[config.mk]
export PLATFORM = ihp-sg13g2
export DESIGN_NAME = evq_heap_ctrl_flat
export DESIGN_NICKNAME = d
export VERILOG_FILES = /design/src/rtl/evq_pkg.sv /design/src/rtl/evq_heap_ctrl_if.sv /design/src/rtl/evq_rr_arb.sv /design/src/rtl/evq_heap_ctrl.sv /design/src/flat_wrapper.sv
export SDC_FILE = /design/constraint.sdc
export NUM_CORES = 1
export LEC_CHECK = 0
export BUFFER_PORTS_ARGS = -buffer_cell sg13g2_buf_1
export CORE_UTILIZATION = 48
export CTS_BUF_LIST = sg13g2_buf_2 sg13g2_buf_4 sg13g2_buf_8
export DETAILED_ROUTE_END_ITERATION = 6
export GPL_ROUTABILITY_DRIVEN = 0
export MAX_ROUTING_LAYER = Metal4
export PLACE_DENSITY = 0.89
export SYNTH_ARGS = -nofsm -noshare
export SYNTH_HDL_FRONTEND = slang
export SYNTH_HIERARCHICAL = 1
export SYNTH_SLANG_ARGS = --single-unit
[constraint.sdc]
create_clock -name clk -period 2.2 [get_ports clk]
set_input_delay 0.33 -clock clk [delete_from_list [all_inputs] [get_ports clk]]
set_output_delay 0.33 -clock clk [all_outputs]
set_load 0.005 [all_outputs]
[src/rtl/evq_pkg.sv]
// Shared definitions for the event-queue heap controller and the heap itself:
// FSM states, arbiter grant encoding and the heap operation codes.
package evq_pkg;

    typedef enum logic {
        EVQ_IDLE = 1'b0,
        EVQ_COOL = 1'b1
    } evq_state_e;

    typedef enum logic {
        GNT_INS = 1'b0,
        GNT_POP = 1'b1
    } evq_gnt_e;

    localparam logic [1:0] OP_NOP     = 2'd0;
    localparam logic [1:0] OP_ENQ     = 2'd1;
    localparam logic [1:0] OP_DEQ     = 2'd2;
    localparam logic [1:0] OP_ENQ_DEQ = 2'd3;

    function automatic logic [1:0] heap_op(input logic enq, input logic deq);
        return {deq, enq};
    endfunction

endpackage

[src/rtl/evq_heap_ctrl_if.sv]
// Bundle of the scheduler insert/pop/response channels and the heap port.
// slave = the controller, master = scheduler plus heap (the environment).
interface evq_heap_ctrl_if #(
    parameter int WIDTH = 16,
    parameter int CNT_W = 5
);
    logic             ins_valid;
    logic             ins_ready;
    logic [WIDTH-1:0] ins_data;
    logic             pop_valid;
    logic             pop_ready;
    logic             rsp_valid;
    logic             rsp_ready;
    logic [WIDTH-1:0] rsp_data;
    logic             h_enq;
    logic             h_deq;
    logic [WIDTH-1:0] h_data;
    logic [WIDTH-1:0] h_out;
    logic [CNT_W-1:0] h_cnt;
    logic             h_full;
    logic             h_empty;
    logic             h_ready;

    modport master (
        output ins_valid, ins_data, pop_valid, rsp_ready,
        output h_out, h_cnt, h_full, h_empty, h_ready,
        input  ins_ready, pop_ready, rsp_valid, rsp_data,
        input  h_enq, h_deq, h_data
    );

    modport slave (
        input  ins_valid, ins_data, pop_valid, rsp_ready,
        input  h_out, h_cnt, h_full, h_empty, h_ready,
        output ins_ready, pop_ready, rsp_valid, rsp_data,
        output h_enq, h_deq, h_data
    );
endinterface

[src/rtl/evq_rr_arb.sv]
// Two-requester round-robin arbiter (insert vs pop). A grant never depends on
// its own requester's valid, so ready signals stay free of valid->ready paths.
module evq_rr_arb
    import evq_pkg::*;
(
    input  logic clk,
    input  logic rst_n,
    input  logic i_req_ins,
    input  logic i_req_pop,
    input  logic i_elig_ins,
    input  logic i_elig_pop,
    input  logic i_fire_ins,
    input  logic i_fire_pop,
    output logic o_gnt_ins,
    output logic o_gnt_pop
);
    evq_gnt_e r_last_grant;

    // Yield only when the other side is actually contending and won less recently.
    assign o_gnt_ins = i_elig_ins & ~(i_req_pop & i_elig_pop & (r_last_grant == GNT_INS));
    assign o_gnt_pop = i_elig_pop & ~(i_req_ins & i_elig_ins & (r_last_grant == GNT_POP));

    always_ff @(posedge clk) begin
        if (!rst_n) begin
            r_last_grant <= GNT_POP;
        end else if (i_fire_ins) begin
            r_last_grant <= GNT_INS;
        end else if (i_fire_pop) begin
            r_last_grant <= GNT_POP;
        end
    end
endmodule

[src/rtl/evq_heap_ctrl.sv]
// Scheduler-side controller for the pipelined event heap: arbitrates inserts and
// pops, paces heap ops to one per 2 cycles, registers popped events. Optional stats: EVQ_STATS_EN.
module evq_heap_ctrl
    import evq_pkg::*;
#(
    parameter int WIDTH = 16,
    parameter int CNT_W = 5
) (
    input  logic              clk,
    input  logic              rst_n,
    evq_heap_ctrl_if.slave    bus
`ifdef EVQ_STATS_EN
    ,
    output logic [31:0]       stat_enq,
    output logic [31:0]       stat_deq,
    output logic [CNT_W-1:0]  stat_peak
`endif
);
    evq_state_e       r_state;
    evq_state_e       w_state_next;
    logic             r_rsp_valid;
    logic [WIDTH-1:0] r_rsp_data;
    logic             w_idle;
    logic             w_elig_ins;
    logic             w_elig_pop;
    logic             w_gnt_ins;
    logic             w_gnt_pop;
    logic [1:0]       w_op;

    // rst_n gates eligibility so nothing handshakes while reset is held.
    assign w_idle     = rst_n & (r_state == EVQ_IDLE) & bus.h_ready;
    assign w_elig_ins = w_idle & ~bus.h_full;
    assign w_elig_pop = w_idle & ~bus.h_empty & (~r_rsp_valid | bus.rsp_ready);
    assign w_op       = heap_op(bus.h_enq, bus.h_deq);

    evq_rr_arb u_arb (
        .clk        (clk),
        .rst_n      (rst_n),
        .i_req_ins  (bus.ins_valid),
        .i_req_pop  (bus.pop_valid),
        .i_elig_ins (w_elig_ins),
        .i_elig_pop (w_elig_pop),
        .i_fire_ins (bus.h_enq),
        .i_fire_pop (bus.h_deq),
        .o_gnt_ins  (w_gnt_ins),
        .o_gnt_pop  (w_gnt_pop)
    );

    always_ff @(posedge clk) begin
        if (!rst_n) begin
            r_state <= EVQ_IDLE;
        end else begin
            r_state <= w_state_next;
        end
    end

    always_comb begin
        w_state_next = EVQ_IDLE;
        case (r_state)
            EVQ_IDLE: begin
                case (w_op)
                    OP_ENQ, OP_DEQ, OP_ENQ_DEQ: w_state_next = EVQ_COOL;
                    default:                    w_state_next = EVQ_IDLE;
                endcase
            end
            EVQ_COOL: w_state_next = EVQ_IDLE;
            default:  w_state_next = EVQ_IDLE;
        endcase
    end

    always_comb begin
        bus.ins_ready = w_gnt_ins;
        bus.pop_ready = w_gnt_pop;
        bus.h_enq     = bus.ins_valid & w_gnt_ins;
        bus.h_deq     = bus.pop_valid & w_gnt_pop;
        bus.h_data    = bus.ins_data;
        bus.rsp_valid = r_rsp_valid;
        bus.rsp_data  = r_rsp_data;
    end

    // A new pop in the same cycle as a consume overrides the clear.
    always_ff @(posedge clk) begin
        if (!rst_n) begin
            r_rsp_valid <= 1'b0;
            r_rsp_data  <= '0;
        end else if (bus.h_deq) begin
            r_rsp_valid <= 1'b1;
            r_rsp_data  <= bus.h_out;
        end else if (bus.rsp_ready) begin
            r_rsp_valid <= 1'b0;
        end
    end

`ifdef EVQ_STATS_EN
    logic [31:0]      r_stat_enq;
    logic [31:0]      r_stat_deq;
    logic [CNT_W-1:0] r_stat_peak;

    always_ff @(posedge clk) begin
        if (!rst_n) begin
            r_stat_enq  <= '0;
            r_stat_deq  <= '0;
            r_stat_peak <= '0;
        end else begin
            if (bus.h_enq && (r_stat_enq != '1)) begin
                r_stat_enq <= r_stat_enq + 32'd1;
            end
            if (bus.h_deq && (r_stat_deq != '1)) begin
                r_stat_deq <= r_stat_deq + 32'd1;
            end
            if (bus.h_cnt > r_stat_peak) begin
                r_stat_peak <= bus.h_cnt;
            end
        end
    end

    assign stat_enq  = r_stat_enq;
    assign stat_deq  = r_stat_deq;
    assign stat_peak = r_stat_peak;
`else
    // Element count only feeds statistics; terminate it when they are built out.
    logic [CNT_W-1:0] w_unused_cnt;
    assign w_unused_cnt = bus.h_cnt;
`endif

endmodule
[src/flat_wrapper.sv]
// flat-port wrapper written by rule: the top's interface ports become plain ports
module evq_heap_ctrl_flat import evq_pkg::*;
#(
    parameter int WIDTH = 16,
    parameter int CNT_W = 5
)
  (clk, rst_n, bus_ins_valid, bus_ins_data, bus_pop_valid, bus_rsp_ready, bus_h_out, bus_h_cnt, bus_h_full, bus_h_empty, bus_h_ready, bus_ins_ready, bus_pop_ready, bus_rsp_valid, bus_rsp_data, bus_h_enq, bus_h_deq, bus_h_data);
  evq_heap_ctrl_if #(.WIDTH(WIDTH), .CNT_W(CNT_W)) bus_i ();
  input  logic clk;
  input  logic rst_n;
  input wire logic [$bits(bus_i.ins_valid)-1:0] bus_ins_valid;
  input wire logic [$bits(bus_i.ins_data)-1:0] bus_ins_data;
  input wire logic [$bits(bus_i.pop_valid)-1:0] bus_pop_valid;
  input wire logic [$bits(bus_i.rsp_ready)-1:0] bus_rsp_ready;
  input wire logic [$bits(bus_i.h_out)-1:0] bus_h_out;
  input wire logic [$bits(bus_i.h_cnt)-1:0] bus_h_cnt;
  input wire logic [$bits(bus_i.h_full)-1:0] bus_h_full;
  input wire logic [$bits(bus_i.h_empty)-1:0] bus_h_empty;
  input wire logic [$bits(bus_i.h_ready)-1:0] bus_h_ready;
  output wire logic [$bits(bus_i.ins_ready)-1:0] bus_ins_ready;
  output wire logic [$bits(bus_i.pop_ready)-1:0] bus_pop_ready;
  output wire logic [$bits(bus_i.rsp_valid)-1:0] bus_rsp_valid;
  output wire logic [$bits(bus_i.rsp_data)-1:0] bus_rsp_data;
  output wire logic [$bits(bus_i.h_enq)-1:0] bus_h_enq;
  output wire logic [$bits(bus_i.h_deq)-1:0] bus_h_deq;
  output wire logic [$bits(bus_i.h_data)-1:0] bus_h_data;
  assign bus_i.ins_valid = bus_ins_valid;
  assign bus_i.ins_data = bus_ins_data;
  assign bus_i.pop_valid = bus_pop_valid;
  assign bus_i.rsp_ready = bus_rsp_ready;
  assign bus_i.h_out = bus_h_out;
  assign bus_i.h_cnt = bus_h_cnt;
  assign bus_i.h_full = bus_h_full;
  assign bus_i.h_empty = bus_h_empty;
  assign bus_i.h_ready = bus_h_ready;
  assign bus_ins_ready = bus_i.ins_ready;
  assign bus_pop_ready = bus_i.pop_ready;
  assign bus_rsp_valid = bus_i.rsp_valid;
  assign bus_rsp_data = bus_i.rsp_data;
  assign bus_h_enq = bus_i.h_enq;
  assign bus_h_deq = bus_i.h_deq;
  assign bus_h_data = bus_i.h_data;
  evq_heap_ctrl #(.WIDTH(WIDTH), .CNT_W(CNT_W)) u_core (.clk(clk), .rst_n(rst_n), .bus(bus_i));
endmodule
---- Yosys cells after proc, flatten, opt, wreduce, memory -nomap -nowiden ----
Index checks and enable logic that the tools add are counted.
word-level totals
  output and inout bits ................... 37
  register bits after elaboration ......... 19
  input bits .............................. 45
  word-level logic and storage cells ...... 37
operators by class
  equal/unequal tests ..................... 3
  bitwise operators ....................... 21
  reductions and logical operators ........ 3
  muxes and demuxes ....................... 6
operators with widths
  kind                  count
  $and A1 B1 Y1         13
  $not A1 Y1            7
  $mux W1               5
  $eq A2 B2 Y1 const B  2
  $reduce_bool A2 Y1    2
  $reduce_or A3 Y1      1
  $eq A2 B1 Y1 const B  1
  $pmux W1 S2           1
  $or A1 B1 Y1          1

---- Depth between registers and ports, before layout ----
Gate-level depths: netlist of run 1.
  depth in word-level cells ............... 14
  gate-level depth with buffers ........... 11
  depth with buffers taken out ............ 8

---- Cells and area by module ----
Netlist of run 1, hierarchy kept.
modules (own cells, without submodules)
  module         seq. area each (um^2)  times used  area an instance (um^2)  cells each
  evq_heap_ctrl  881.8                  1           1828.9                   104
  evq_rr_arb     49.0                   1           112.5                    8

---- Worst setup path before layout of run 1 ----
OpenSTA, ideal clock, no wires.
  path type ............................... input to output
  from .................................... input rst_n
  to ...................................... output bus_h_deq
  stages .................................. 8
  setup slack ............................. 0.781 ns
  arrival ................................. 1.089 ns
  cells stage by stage .................... buf_8 -> nand3b_1 -> nor3_1 -> and2_1 -> buf_16 -> nand2_2 -> inv_4 -> buf_16
between the ends
  elaborated cells between the ends (all ways) .. 10
  classes of those cells .................. bitwise: 10
RTL lines
  what                         RTL line             RTL
  start: declaration           flat_wrapper.sv:10   input logic rst_n;
  $and A1 B1 Y1 (2 in a row)   evq_heap_ctrl.sv:31  assign w_idle = rst_n & (r_state == EVQ_IDLE) & bus.h_ready;
  $and A1 B1 Y1 (2 in a row)   evq_heap_ctrl.sv:33  assign w_elig_pop = w_idle & ~bus.h_empty & (~r_rsp_valid | bus.rsp_ready);
  named net u_core.w_elig_pop  evq_heap_ctrl.sv:25  logic w_elig_pop;
  $and A1 B1 Y1                evq_rr_arb.sv:21     assign o_gnt_pop = i_elig_pop & ~(i_req_ins & i_elig_ins & (r_last_grant == GNT_POP));
  named net bus_pop_ready      flat_wrapper.sv:21   output wire logic [$bits(bus_i.pop_ready)-1:0] bus_pop_ready;
  $and A1 B1 Y1                evq_heap_ctrl.sv:75  bus.h_deq = bus.pop_valid & w_gnt_pop;
  end: declaration             flat_wrapper.sv:25   output wire logic [$bits(bus_i.h_deq)-1:0] bus_h_deq;
The timed path passes the listed nets, and every way through them passes these cells.

---- Worst setup path after layout of run 1 ----
  from .................................... input rst_n
  to ...................................... output bus_h_deq
between the ends
  elaborated cells between the ends (all ways) .. 10
  classes of those cells .................. bitwise: 10
RTL lines
  what                         RTL line
  $and A1 B1 Y1 (2 in a row)   evq_heap_ctrl.sv:31
  $and A1 B1 Y1 (2 in a row)   evq_heap_ctrl.sv:33
  named net u_core.w_elig_pop  evq_heap_ctrl.sv:25
  $and A1 B1 Y1                evq_rr_arb.sv:21
  $and A1 B1 Y1                evq_heap_ctrl.sv:75
The timed path passes the listed nets, and every way through them passes these cells.

==> flow_summary_export.csv, run 1 <==
group,metric,value,unit
route,dr.first_iter.drc_count,29,
setup_path,crit_required,1.87,ns
route,top_layer_used,"Metal4",
timing,whs,0.278,ns
clock_tree,ctsHoldBuffers,0,
setup_path,crit_fanout,8,
place,io_buffers,44,
power,ir_drop,0.00217,V
route,dr_total_vias,900,
synth,synth.area.top_cells,"dfrbpq_1 (48%), nand4_1 (9.0%), o21ai_1 (7.9%)",
global_route,gr-total-overflow,0,
synth,synth_comb_area_leader,"simple AND/OR/NAND/NOR gates",
route,drc,0,
floorplanning,n_tap_cell,0,
route,wl_per_cell,23.7,µm
power,p_leak,108,nW
clock_tree,cts_tree,"done",
setup_path,cp-start-kind,"primary input",
power,powerDensity,300,mW/mm²
route,dr_wl_metal3,1780,µm
timing,maxSlewViolCount,0,
synth,syn_area,0.00194,mm²
timing,relSlewSlack,0.932,
floorplanning,coreArea,0.00380,mm²
setup_path,r2r_start,"u_core/r_state",
route,antenna_left,0,
floorplanning,chipHeight,98.6,µm
setup_path,crit_path_start,"rst_n",
floorplanning,ioPinCount,82,
layout,area_delta_synth_final,9.35,%
timing,clock_skew,0.00674,ns
floorplanning,dieArea,0.00972,mm²
clock_tree,clock_sinks,19,
layout,fillerInstances,237,
setup_path,cp.arrival,1.42,ns
timing,setup_viol_count_final,0,
layout,drive_above_1_share,0.0488,
layout,fin_nets,210,
synth,synth_xor_area_frac,0,
route,firstDrtPassIters,5,
synth,ys_seq_area_frac,0.479,
timing,timing_hold_violations_final,0,
timing,setup-tns-final,0,ns
clock_tree,insertion_delay,0.19,ns
floorplanning,die_width,98.6,µm
setup_path,cp_common_cell,"buf_1",
setup_path,critical_path_class,"in -> out",
synth,yosys_warnings,5,
flow_run,max_cap_violations,0,
layout,diodes,0,
timing,drv_fanout,0,
clock_tree,cts_buffers,5,
clock_tree,cts_resized,0,
timing,fin_crit,1.75,ns
clock_tree,cts_root_buf,"buf_2",
global_route,grt_pass1_wl,6020,µm
global_route,grt_max_degree,9,
global_route,grt_usage,0.0806,
layout,final_common_cell,"buf_1",
synth,syn_area_per_cell,17.3,µm²
synth,synthCells,112,
timing,max_freq,572,MHz
timing,rsz0062_at_grt,"no",
clock_tree,htreeDepth,2,
timing,fin_crit_sh,0.795,
clock_tree,cts_setup_buffers,0,
route,vias_per_cell,5.49,
synth,synth_mux_area_frac,0,
clock_tree,cts.path.max_buffers,2,
layout,mostFrequentLayoutCells,"buf_1 (54), dfrbpq_1 (19), tiehi (19), o21ai_1 (17)",
floorplanning,start_util,0.510,
setup_path,cpPeakStageDelay,0.22,ns
synth,synth_cell_types,22,
synth,yosysTopAreaCell,"dfrbpq_1",
global_route,antenna_found_initial,0,
global_route,grt_pass1_vias,931,
setup_path,path_cells,"buf_1 -> nand3b_1 -> nor3_1 -> and2_1 -> nand2_2 -> inv_4 -> buf_1 -> buf_1",
setup_path,cp_top_family,"simple AND/OR/NAND/NOR gates",
timing,tightest_slew,0.171,ns
floorplanning,rows,16,
hold_path,hold_class,"reg -> reg",
synth,ys_seq_elements,19,
synth,yosys.area_share.simple,0.217,
hold_path,hp-start,"u_core/r_state",
route,wl_metal2,2050,µm
setup_path,crit_slowest_cell,"and2_1",
synth,synth_compound_area_frac,0.0897,
route,wl_metal4,60,µm
outcome,outcome,"completed",
setup_path,cp_num_buf_inv,4,
route,drt-total-wl,3890,µm
place,dp_hpwl,3270,µm
clock_tree,clkTransAtPathRegs,0.06,ns
setup_path,critPathCaptureType,"primary output",
synth,synth.top_cell.area_share,0.479,
[per-layer routing]
metal	up-vias	GRT usage
Metal1	470	-
Metal2	404	0.149
Metal3	26	0.0878
Metal4	0	0.00206
Metal5	-	-
[path summary, 6_finish.rpt]
check / endpoint / slack [ns] / cells after the start
worst max-delay path: bus_h_deq / 0.45 / 8
worst min-delay path: u_core/r_state / 0.28 / 1
worst max register to register: u_core/bus.rsp_data[9] / 0.71 / 7
worst min register to register: u_core/r_state / 0.28 / 1
[cells in the mapped netlist]
cell / instances
a21oi_1: 1
nand4_1: 16
buf_1: 16
nor2_1: 2
dfrbpq_1: 19
inv_4: 1
nand3_1: 1
nand2b_1: 1
and2_1: 3
nand2_1: 16
tiehi: 2
nand3b_1: 2
inv_1: 1
nor3_2: 1
buf_4: 1
buf_8: 5
nor2b_1: 1
nor3_1: 1
nand2_2: 1
o21ai_1: 17
a22oi_1: 1
buf_16: 3
[cell families (layout without fill, tap and decap cells)]
kind of cell,Yosys count,in the layout
AND/OR/NAND/NOR,45,45
flip-flops,19,19
buffers and inverters,27,62
other,2,19
AO/OA/AOI/OAI,19,19
[report_power, final]
group | switching (W) | total, W | internal (W)
Clock | 0.0000736 | 0.000120 | 0.0000466
Sequential | 0.00000260 | 0.000474 | 0.000471
Combinational | 0.0000268 | 0.0000422 | 0.0000154
[registers in the layout, indices dropped and copies added (netlist names)]
register and flops:
u_core/bus.rsp_data 16, u_core/bus.rsp_valid 1, u_core/u_arb/r_last_grant 1, u_core/r_state 1
[stage by stage]
stage | power, W | setup WS (ns) | cells | utilization | instance area, µm²
detailed placement | 0.000523 | 0.437 | 158 | 0.545 | 2070
CTS | 0.000640 | 0.443 | 164 | 0.558 | 2120
floorplan | 0.000526 | 0.781 | 129 | - | 2060
global route | 0.000659 | 0.327 | 164 | 0.558 | 2120
global placement | 0.000521 | 0.549 | 158 | 0.545 | 2070
finish | 0.000636 | 0.452 | 164 | 0.558 | 2120
[layout make-up]
cell class | count | area [µm²] | share of cell area
clock buffer | 5 | 45.4 | 0.0214
clock inverter | 1 | 5.44 | 0.00256
timing repair buffer | 54 | 392 | 0.185
sequential | 19 | 931 | 0.438
multi-input combinational | 64 | 595 | 0.280
inverter | 2 | 16.3 | 0.00769
tie | 19 | 138 | 0.0650
Note: power is estimated with default switching activity, not from simulation.
==> run 2, diff against run 1 <==
--- a/config.mk
+++ b/config.mk
@@ -6,12 +6,12 @@
 export NUM_CORES = 1
 export LEC_CHECK = 0
 export BUFFER_PORTS_ARGS = -buffer_cell sg13g2_buf_1
-export CORE_UTILIZATION = 48
+export CORE_UTILIZATION = 44
 export CTS_BUF_LIST = sg13g2_buf_2 sg13g2_buf_4 sg13g2_buf_8
 export DETAILED_ROUTE_END_ITERATION = 6
 export GPL_ROUTABILITY_DRIVEN = 0
 export MAX_ROUTING_LAYER = Metal4
-export PLACE_DENSITY = 0.89
+export PLACE_DENSITY = 0.82
 export SYNTH_ARGS = -nofsm -noshare
 export SYNTH_HDL_FRONTEND = slang
 export SYNTH_HIERARCHICAL = 1
==> constraint.sdc (replaced) <==
create_clock -name clk -period 1.75 [get_ports clk]
set_input_delay 0.2625 -clock clk [delete_from_list [all_inputs] [get_ports clk]]
set_output_delay 0.2625 -clock clk [all_outputs]
set_load 0.005 [all_outputs]
==> flow_summary_export.csv, run 2 (synthesis results as in run 1) <==
group,metric,value,unit
layout,diodes,0,
route,antenna_left,0,
power,ir_drop,0.00262,V
timing,tightest_slew,0.171,ns
timing,relSlewSlack,0.932,
floorplanning,dieArea,0.0103,mm²
clock_tree,cts_setup_buffers,0,
layout,largest_reg_flops,16,
floorplanning,n_tap_cell,0,
clock_tree,ctsHoldBuffers,0,
route,dr_total_vias,881,
route,drt-total-wl,3970,µm
route,dr_wl_metal3,1800,µm
power,powerDensity,376,mW/mm²
floorplanning,die_width,101,µm
timing,rsz0062_at_grt,"no",
route,firstDrtPassIters,4,
route,dr.first_iter.drc_count,50,
floorplanning,rows,17,
layout,fin_nets,211,
place,dp_hpwl,3300,µm
clock_tree,cts_resized,0,
route,wl_metal4,63,µm
layout,fillerInstances,264,
timing,maxSlewViolCount,0,
hold_path,hp-start,"bus_h_out[13]",
setup_path,cp-start-kind,"register",
setup_path,critPathCaptureType,"primary output",
floorplanning,chipHeight,101,µm
layout,area_delta_synth_final,9.81,%
timing,setup-tns-final,0,ns
layout,drive_above_1_share,0.0545,
place,io_buffers,44,
setup_path,crit_path_start,"u_core/r_state",
global_route,grt_max_degree,9,
clock_tree,insertion_delay,0.19,ns
floorplanning,start_util,0.459,
global_route,gr-total-overflow,0,
clock_tree,clock_sinks,19,
route,vias_per_cell,5.34,
setup_path,crit_fanout,8,
hold_path,hold_class,"in -> reg",
route,drc,0,
power,power,0.000802,W
clock_tree,cts.path.max_buffers,2,
clock_tree,clkTransAtPathRegs,0.06,ns
route,wl_metal2,2110,µm
global_route,grt_pass1_wl,6310,µm
floorplanning,coreArea,0.00423,mm²
clock_tree,cts_root_buf,"buf_2",
clock_tree,cts_tree,"done",
global_route,grt_pass1_vias,946,
flow_run,max_cap_violations,0,
global_route,antenna_found_initial,0,
floorplanning,ioPinCount,82,
timing,fin_crit,1.37,ns
layout,final_common_cell,"buf_1",
setup_path,cp.arrival,1.11,ns
timing,drv_fanout,0,
timing,clock_skew,0.00549,ns
setup_path,r2r_start,"u_core/r_state",
timing,fin_crit_sh,0.782,
timing,max_freq,731,MHz
outcome,outcome,"completed",
setup_path,critical_path_class,"reg -> out",
clock_tree,cts_buffers,5,
setup_path,crit_required,1.49,ns
route,wl_per_cell,24.1,µm
timing,timing_hold_violations_final,0,
global_route,grt_usage,0.0800,
clock_tree,htreeDepth,2,
layout,mostFrequentLayoutCells,"buf_1 (54), dfrbpq_1 (19), tiehi (19), o21ai_1 (17)",
power,p_leak,134,nW
timing,setup_viol_count_final,0,
-- run 2: cell types whose count changed in the layout (fill, tap and decap cells not counted) --
cell,previous run,this run
buf_2,5,6
-- run 2: area by class of cell --
class	count	area, µm²	area share
clock buffer	5	45.4	0.0213
clock inverter	1	5.44	0.00255
inverter	2	16.3	0.00766
multi-input combinational	64	595	0.279
sequential	19	931	0.437
tie	19	138	0.0647
timing repair buffer	55	401	0.188
-- run 2: layer usage --
layer	up-vias	global-route usage	share of wire
Metal2	393	0.141	0.53
Metal5	-	-	0
Metal1	470	-	-
Metal4	0	0.00282	0.016
Metal3	18	0.0915	0.45
-- run 2: worst paths after layout --
check,depth (start not counted),end,slack [ns]
worst max-delay path,5,bus_pop_ready,0.38
worst min-delay path,3,u_core/bus.rsp_data[13],0.23
worst max register to register,7,u_core/bus.rsp_data[3],0.42
worst min register to register,1,u_core/r_state,0.28
-- run 2: metrics by stage --
stage | cell area (µm²) | hold slack [ns] | cells | worst slack (ns) | util
floorplan | 2060 | 0.243 | 129 | 0.466 | -
global placement | 2080 | 0.251 | 159 | 0.336 | 0.492
detailed placement | 2080 | 0.261 | 159 | 0.317 | 0.492
CTS | 2130 | 0.213 | 165 | 0.363 | 0.505
global route | 2130 | 0.201 | 165 | 0.246 | 0.505
finish | 2130 | 0.225 | 165 | 0.382 | 0.505
-- run 2: worst max-delay path: stages (launching register included) --
cell and delay, ns:
dfrbpq_1 0.20, nand3b_1 0.12, nor3_1 0.15, and2_1 0.19, buf_2 0.15, buf_1 0.10
-- run 2: power by group --
part / switching, W / total, W / internal (W)
registers: 0.00000301 / 0.000595 / 0.000592
clock network: 0.0000945 / 0.000153 / 0.0000586
logic: 0.0000334 / 0.0000533 / 0.0000199
==> run 3, diff against run 2 <==
--- a/config.mk
+++ b/config.mk
@@ -6,12 +6,12 @@
 export NUM_CORES = 1
 export LEC_CHECK = 0
 export BUFFER_PORTS_ARGS = -buffer_cell sg13g2_buf_1
-export CORE_UTILIZATION = 44
+export CORE_UTILIZATION = 40
 export CTS_BUF_LIST = sg13g2_buf_2 sg13g2_buf_4 sg13g2_buf_8
 export DETAILED_ROUTE_END_ITERATION = 6
 export GPL_ROUTABILITY_DRIVEN = 0
 export MAX_ROUTING_LAYER = Metal4
-export PLACE_DENSITY = 0.82
+export PLACE_DENSITY = 0.79
 export SYNTH_ARGS = -nofsm -noshare
 export SYNTH_HDL_FRONTEND = slang
 export SYNTH_HIERARCHICAL = 1
==> constraint.sdc (replaced) <==
create_clock -name clk -period 1.2 [get_ports clk]
set_input_delay 0.18 -clock clk [delete_from_list [all_inputs] [get_ports clk]]
set_output_delay 0.18 -clock clk [all_outputs]
set_load 0.005 [all_outputs]
==> flow_summary_export.csv, run 3 (synthesis results as in run 1) <==
group,metric,value,unit
layout,largest_reg_flops,16,
global_route,antenna_found_initial,0,
place,io_buffers,44,
clock_tree,htreeDepth,2,
timing,timing_hold_violations_final,0,
setup_path,cp.arrival,1.00,ns
route,drt-total-wl,3950,µm
power,powerDensity,506,mW/mm²
layout,multi_input_area,613,µm²
route,dr.first_iter.drc_count,67,
timing,relSlewSlack,0.933,
layout,fin_area,0.00236,mm²
power,p_leak,155,nW
route,dr_wl_metal3,1810,µm
timing,fin_crit_sh,0.980,
global_route,grt_usage,0.0759,
timing,max_freq,850,MHz
global_route,grt_pass1_wl,6420,µm
global_route,grt_pass1_vias,1008,
timing,setup-tns-final,0,ns
global_route,gr-total-overflow,0,
layout,diodes,0,
timing,tightest_slew,0.168,ns
clock_tree,ctsHoldBuffers,0,
route,wl_metal4,115,µm
clock_tree,cts.path.max_buffers,2,
floorplanning,dieArea,0.0110,mm²
timing,whs,0.142,ns
route,drc,0,
clock_tree,clkTransAtPathRegs,0.06,ns
outcome,outcome,"completed",
timing,setup_viol_count_final,0,
layout,fin_nets,225,
power,ir_drop,0.00252,V
setup_path,crit_required,1.02,ns
setup_path,critPathCaptureType,"primary output",
route,firstDrtPassIters,4,
setup_path,rrSetupSlack,0.04,ns
route,vias_per_cell,5.20,
setup_path,critical_path_class,"reg -> out",
floorplanning,die_width,105,µm
clock_tree,cts_tree,"done",
setup_path,crit_fanout,4,
hold_path,hold_class,"in -> reg",
flow_run,max_cap_violations,0,
floorplanning,rows,18,
setup_path,cp-start-kind,"register",
place,dpl_cell_area,0.00208,mm²
floorplanning,n_tap_cell,0,
layout,area_delta_synth_final,21.6,%
layout,drive_above_1_share,0.140,
place,dp_hpwl,3150,µm
layout,final_common_cell,"buf_1",
floorplanning,coreArea,0.00470,mm²
layout,regArea,933,µm²
floorplanning,start_util,0.413,
route,wl_per_cell,22.0,µm
route,dr_total_vias,931,
floorplanning,chipHeight,105,µm
clock_tree,insertion_delay,0.19,ns
route,wl_metal2,2020,µm
clock_tree,cts_buffers,5,
global_route,grt_max_degree,9,
clock_tree,cts_root_buf,"buf_2",
timing,rsz0062_at_grt,"yes",
timing,fin_crit,1.18,ns
timing,clock_skew,0.00907,ns
route,antenna_left,0,
clock_tree,clock_sinks,19,
floorplanning,ioPinCount,82,
layout,mostFrequentLayoutCells,"buf_1 (57), tiehi (19), dfrbpq_1 (18), o21ai_1 (17)",
timing,maxSlewViolCount,0,
timing,drv_fanout,0,
layout,fillerInstances,294,
-- run 3: cell type report --
type	count	area share
clock buffer	5	0.0192
clock inverter	1	0.00231
timing repair buffer	69	0.258
inverter	2	0.00692
tie	19	0.0584
sequential	19	0.395
multi-input combinational	64	0.260
-- run 3: where the power goes --
group | switching [W] | total [W] | internal (W)
logic | 0.0000538 | 0.0000984 | 0.0000446
registers | 0.00000425 | 0.000868 | 0.000863
clock network | 0.000143 | 0.000228 | 0.0000856
total | 0.000201 | 0.00119 | 0.000994
-- run 3: metal layers --
layer,up-vias,track usage,part of all wire
Metal5,-,-,0
Metal4,0,0.00226,0.029
Metal3,24,0.0869,0.46
Metal2,409,0.135,0.51
Metal1,498,-,-
-- run 3: repair_timing --
action,in CTS,in global routing
endpoints found under the hold margin,0,0
setup buffers,12,4
gates resized for setup,6,16
pin swaps,5,8
endpoints found under the setup margin,5,22
-- run 3: worst paths after layout --
check	start	end	cells after the start
worst max-delay path	u_core/r_state	bus_h_deq	7
worst min-delay path	bus_h_out[10]	u_core/bus.rsp_data[10]	3
worst max register to register	u_core/r_state	u_core/bus.rsp_data[2]	9
worst min register to register	u_core/bus.rsp_data[0]	u_core/bus.rsp_data[0]	2
-- run 3: critical path, cell delays in order, from the launching register on --
cell and delay [ns]:
dfrbpq_2 0.20, nand3b_1 0.13, nor2_1 0.10, nand3_1 0.09, and2_2 0.13, nand2_2 0.06, inv_4 0.03, buf_8 0.07
-- run 3: through the flow --
| stage | instances | setup WS [ns] | total power [W] | utilization |
|---|---|---|---|---|
| 3_5_place_dp | 159 | -0.0394 | 0.000960 | 0.443 |
| 2_1_floorplan | 129 | 0.0420 | 0.000964 | - |
| 3_3_place_gp | 159 | 0.00947 | 0.000957 | 0.443 |
| 4_1_cts | 176 | 0.000980 | 0.00119 | 0.477 |
| 5_1_grt | 179 | -0.0844 | 0.00124 | 0.502 |
| 6_report | 179 | 0.0237 | 0.00119 | 0.502 |
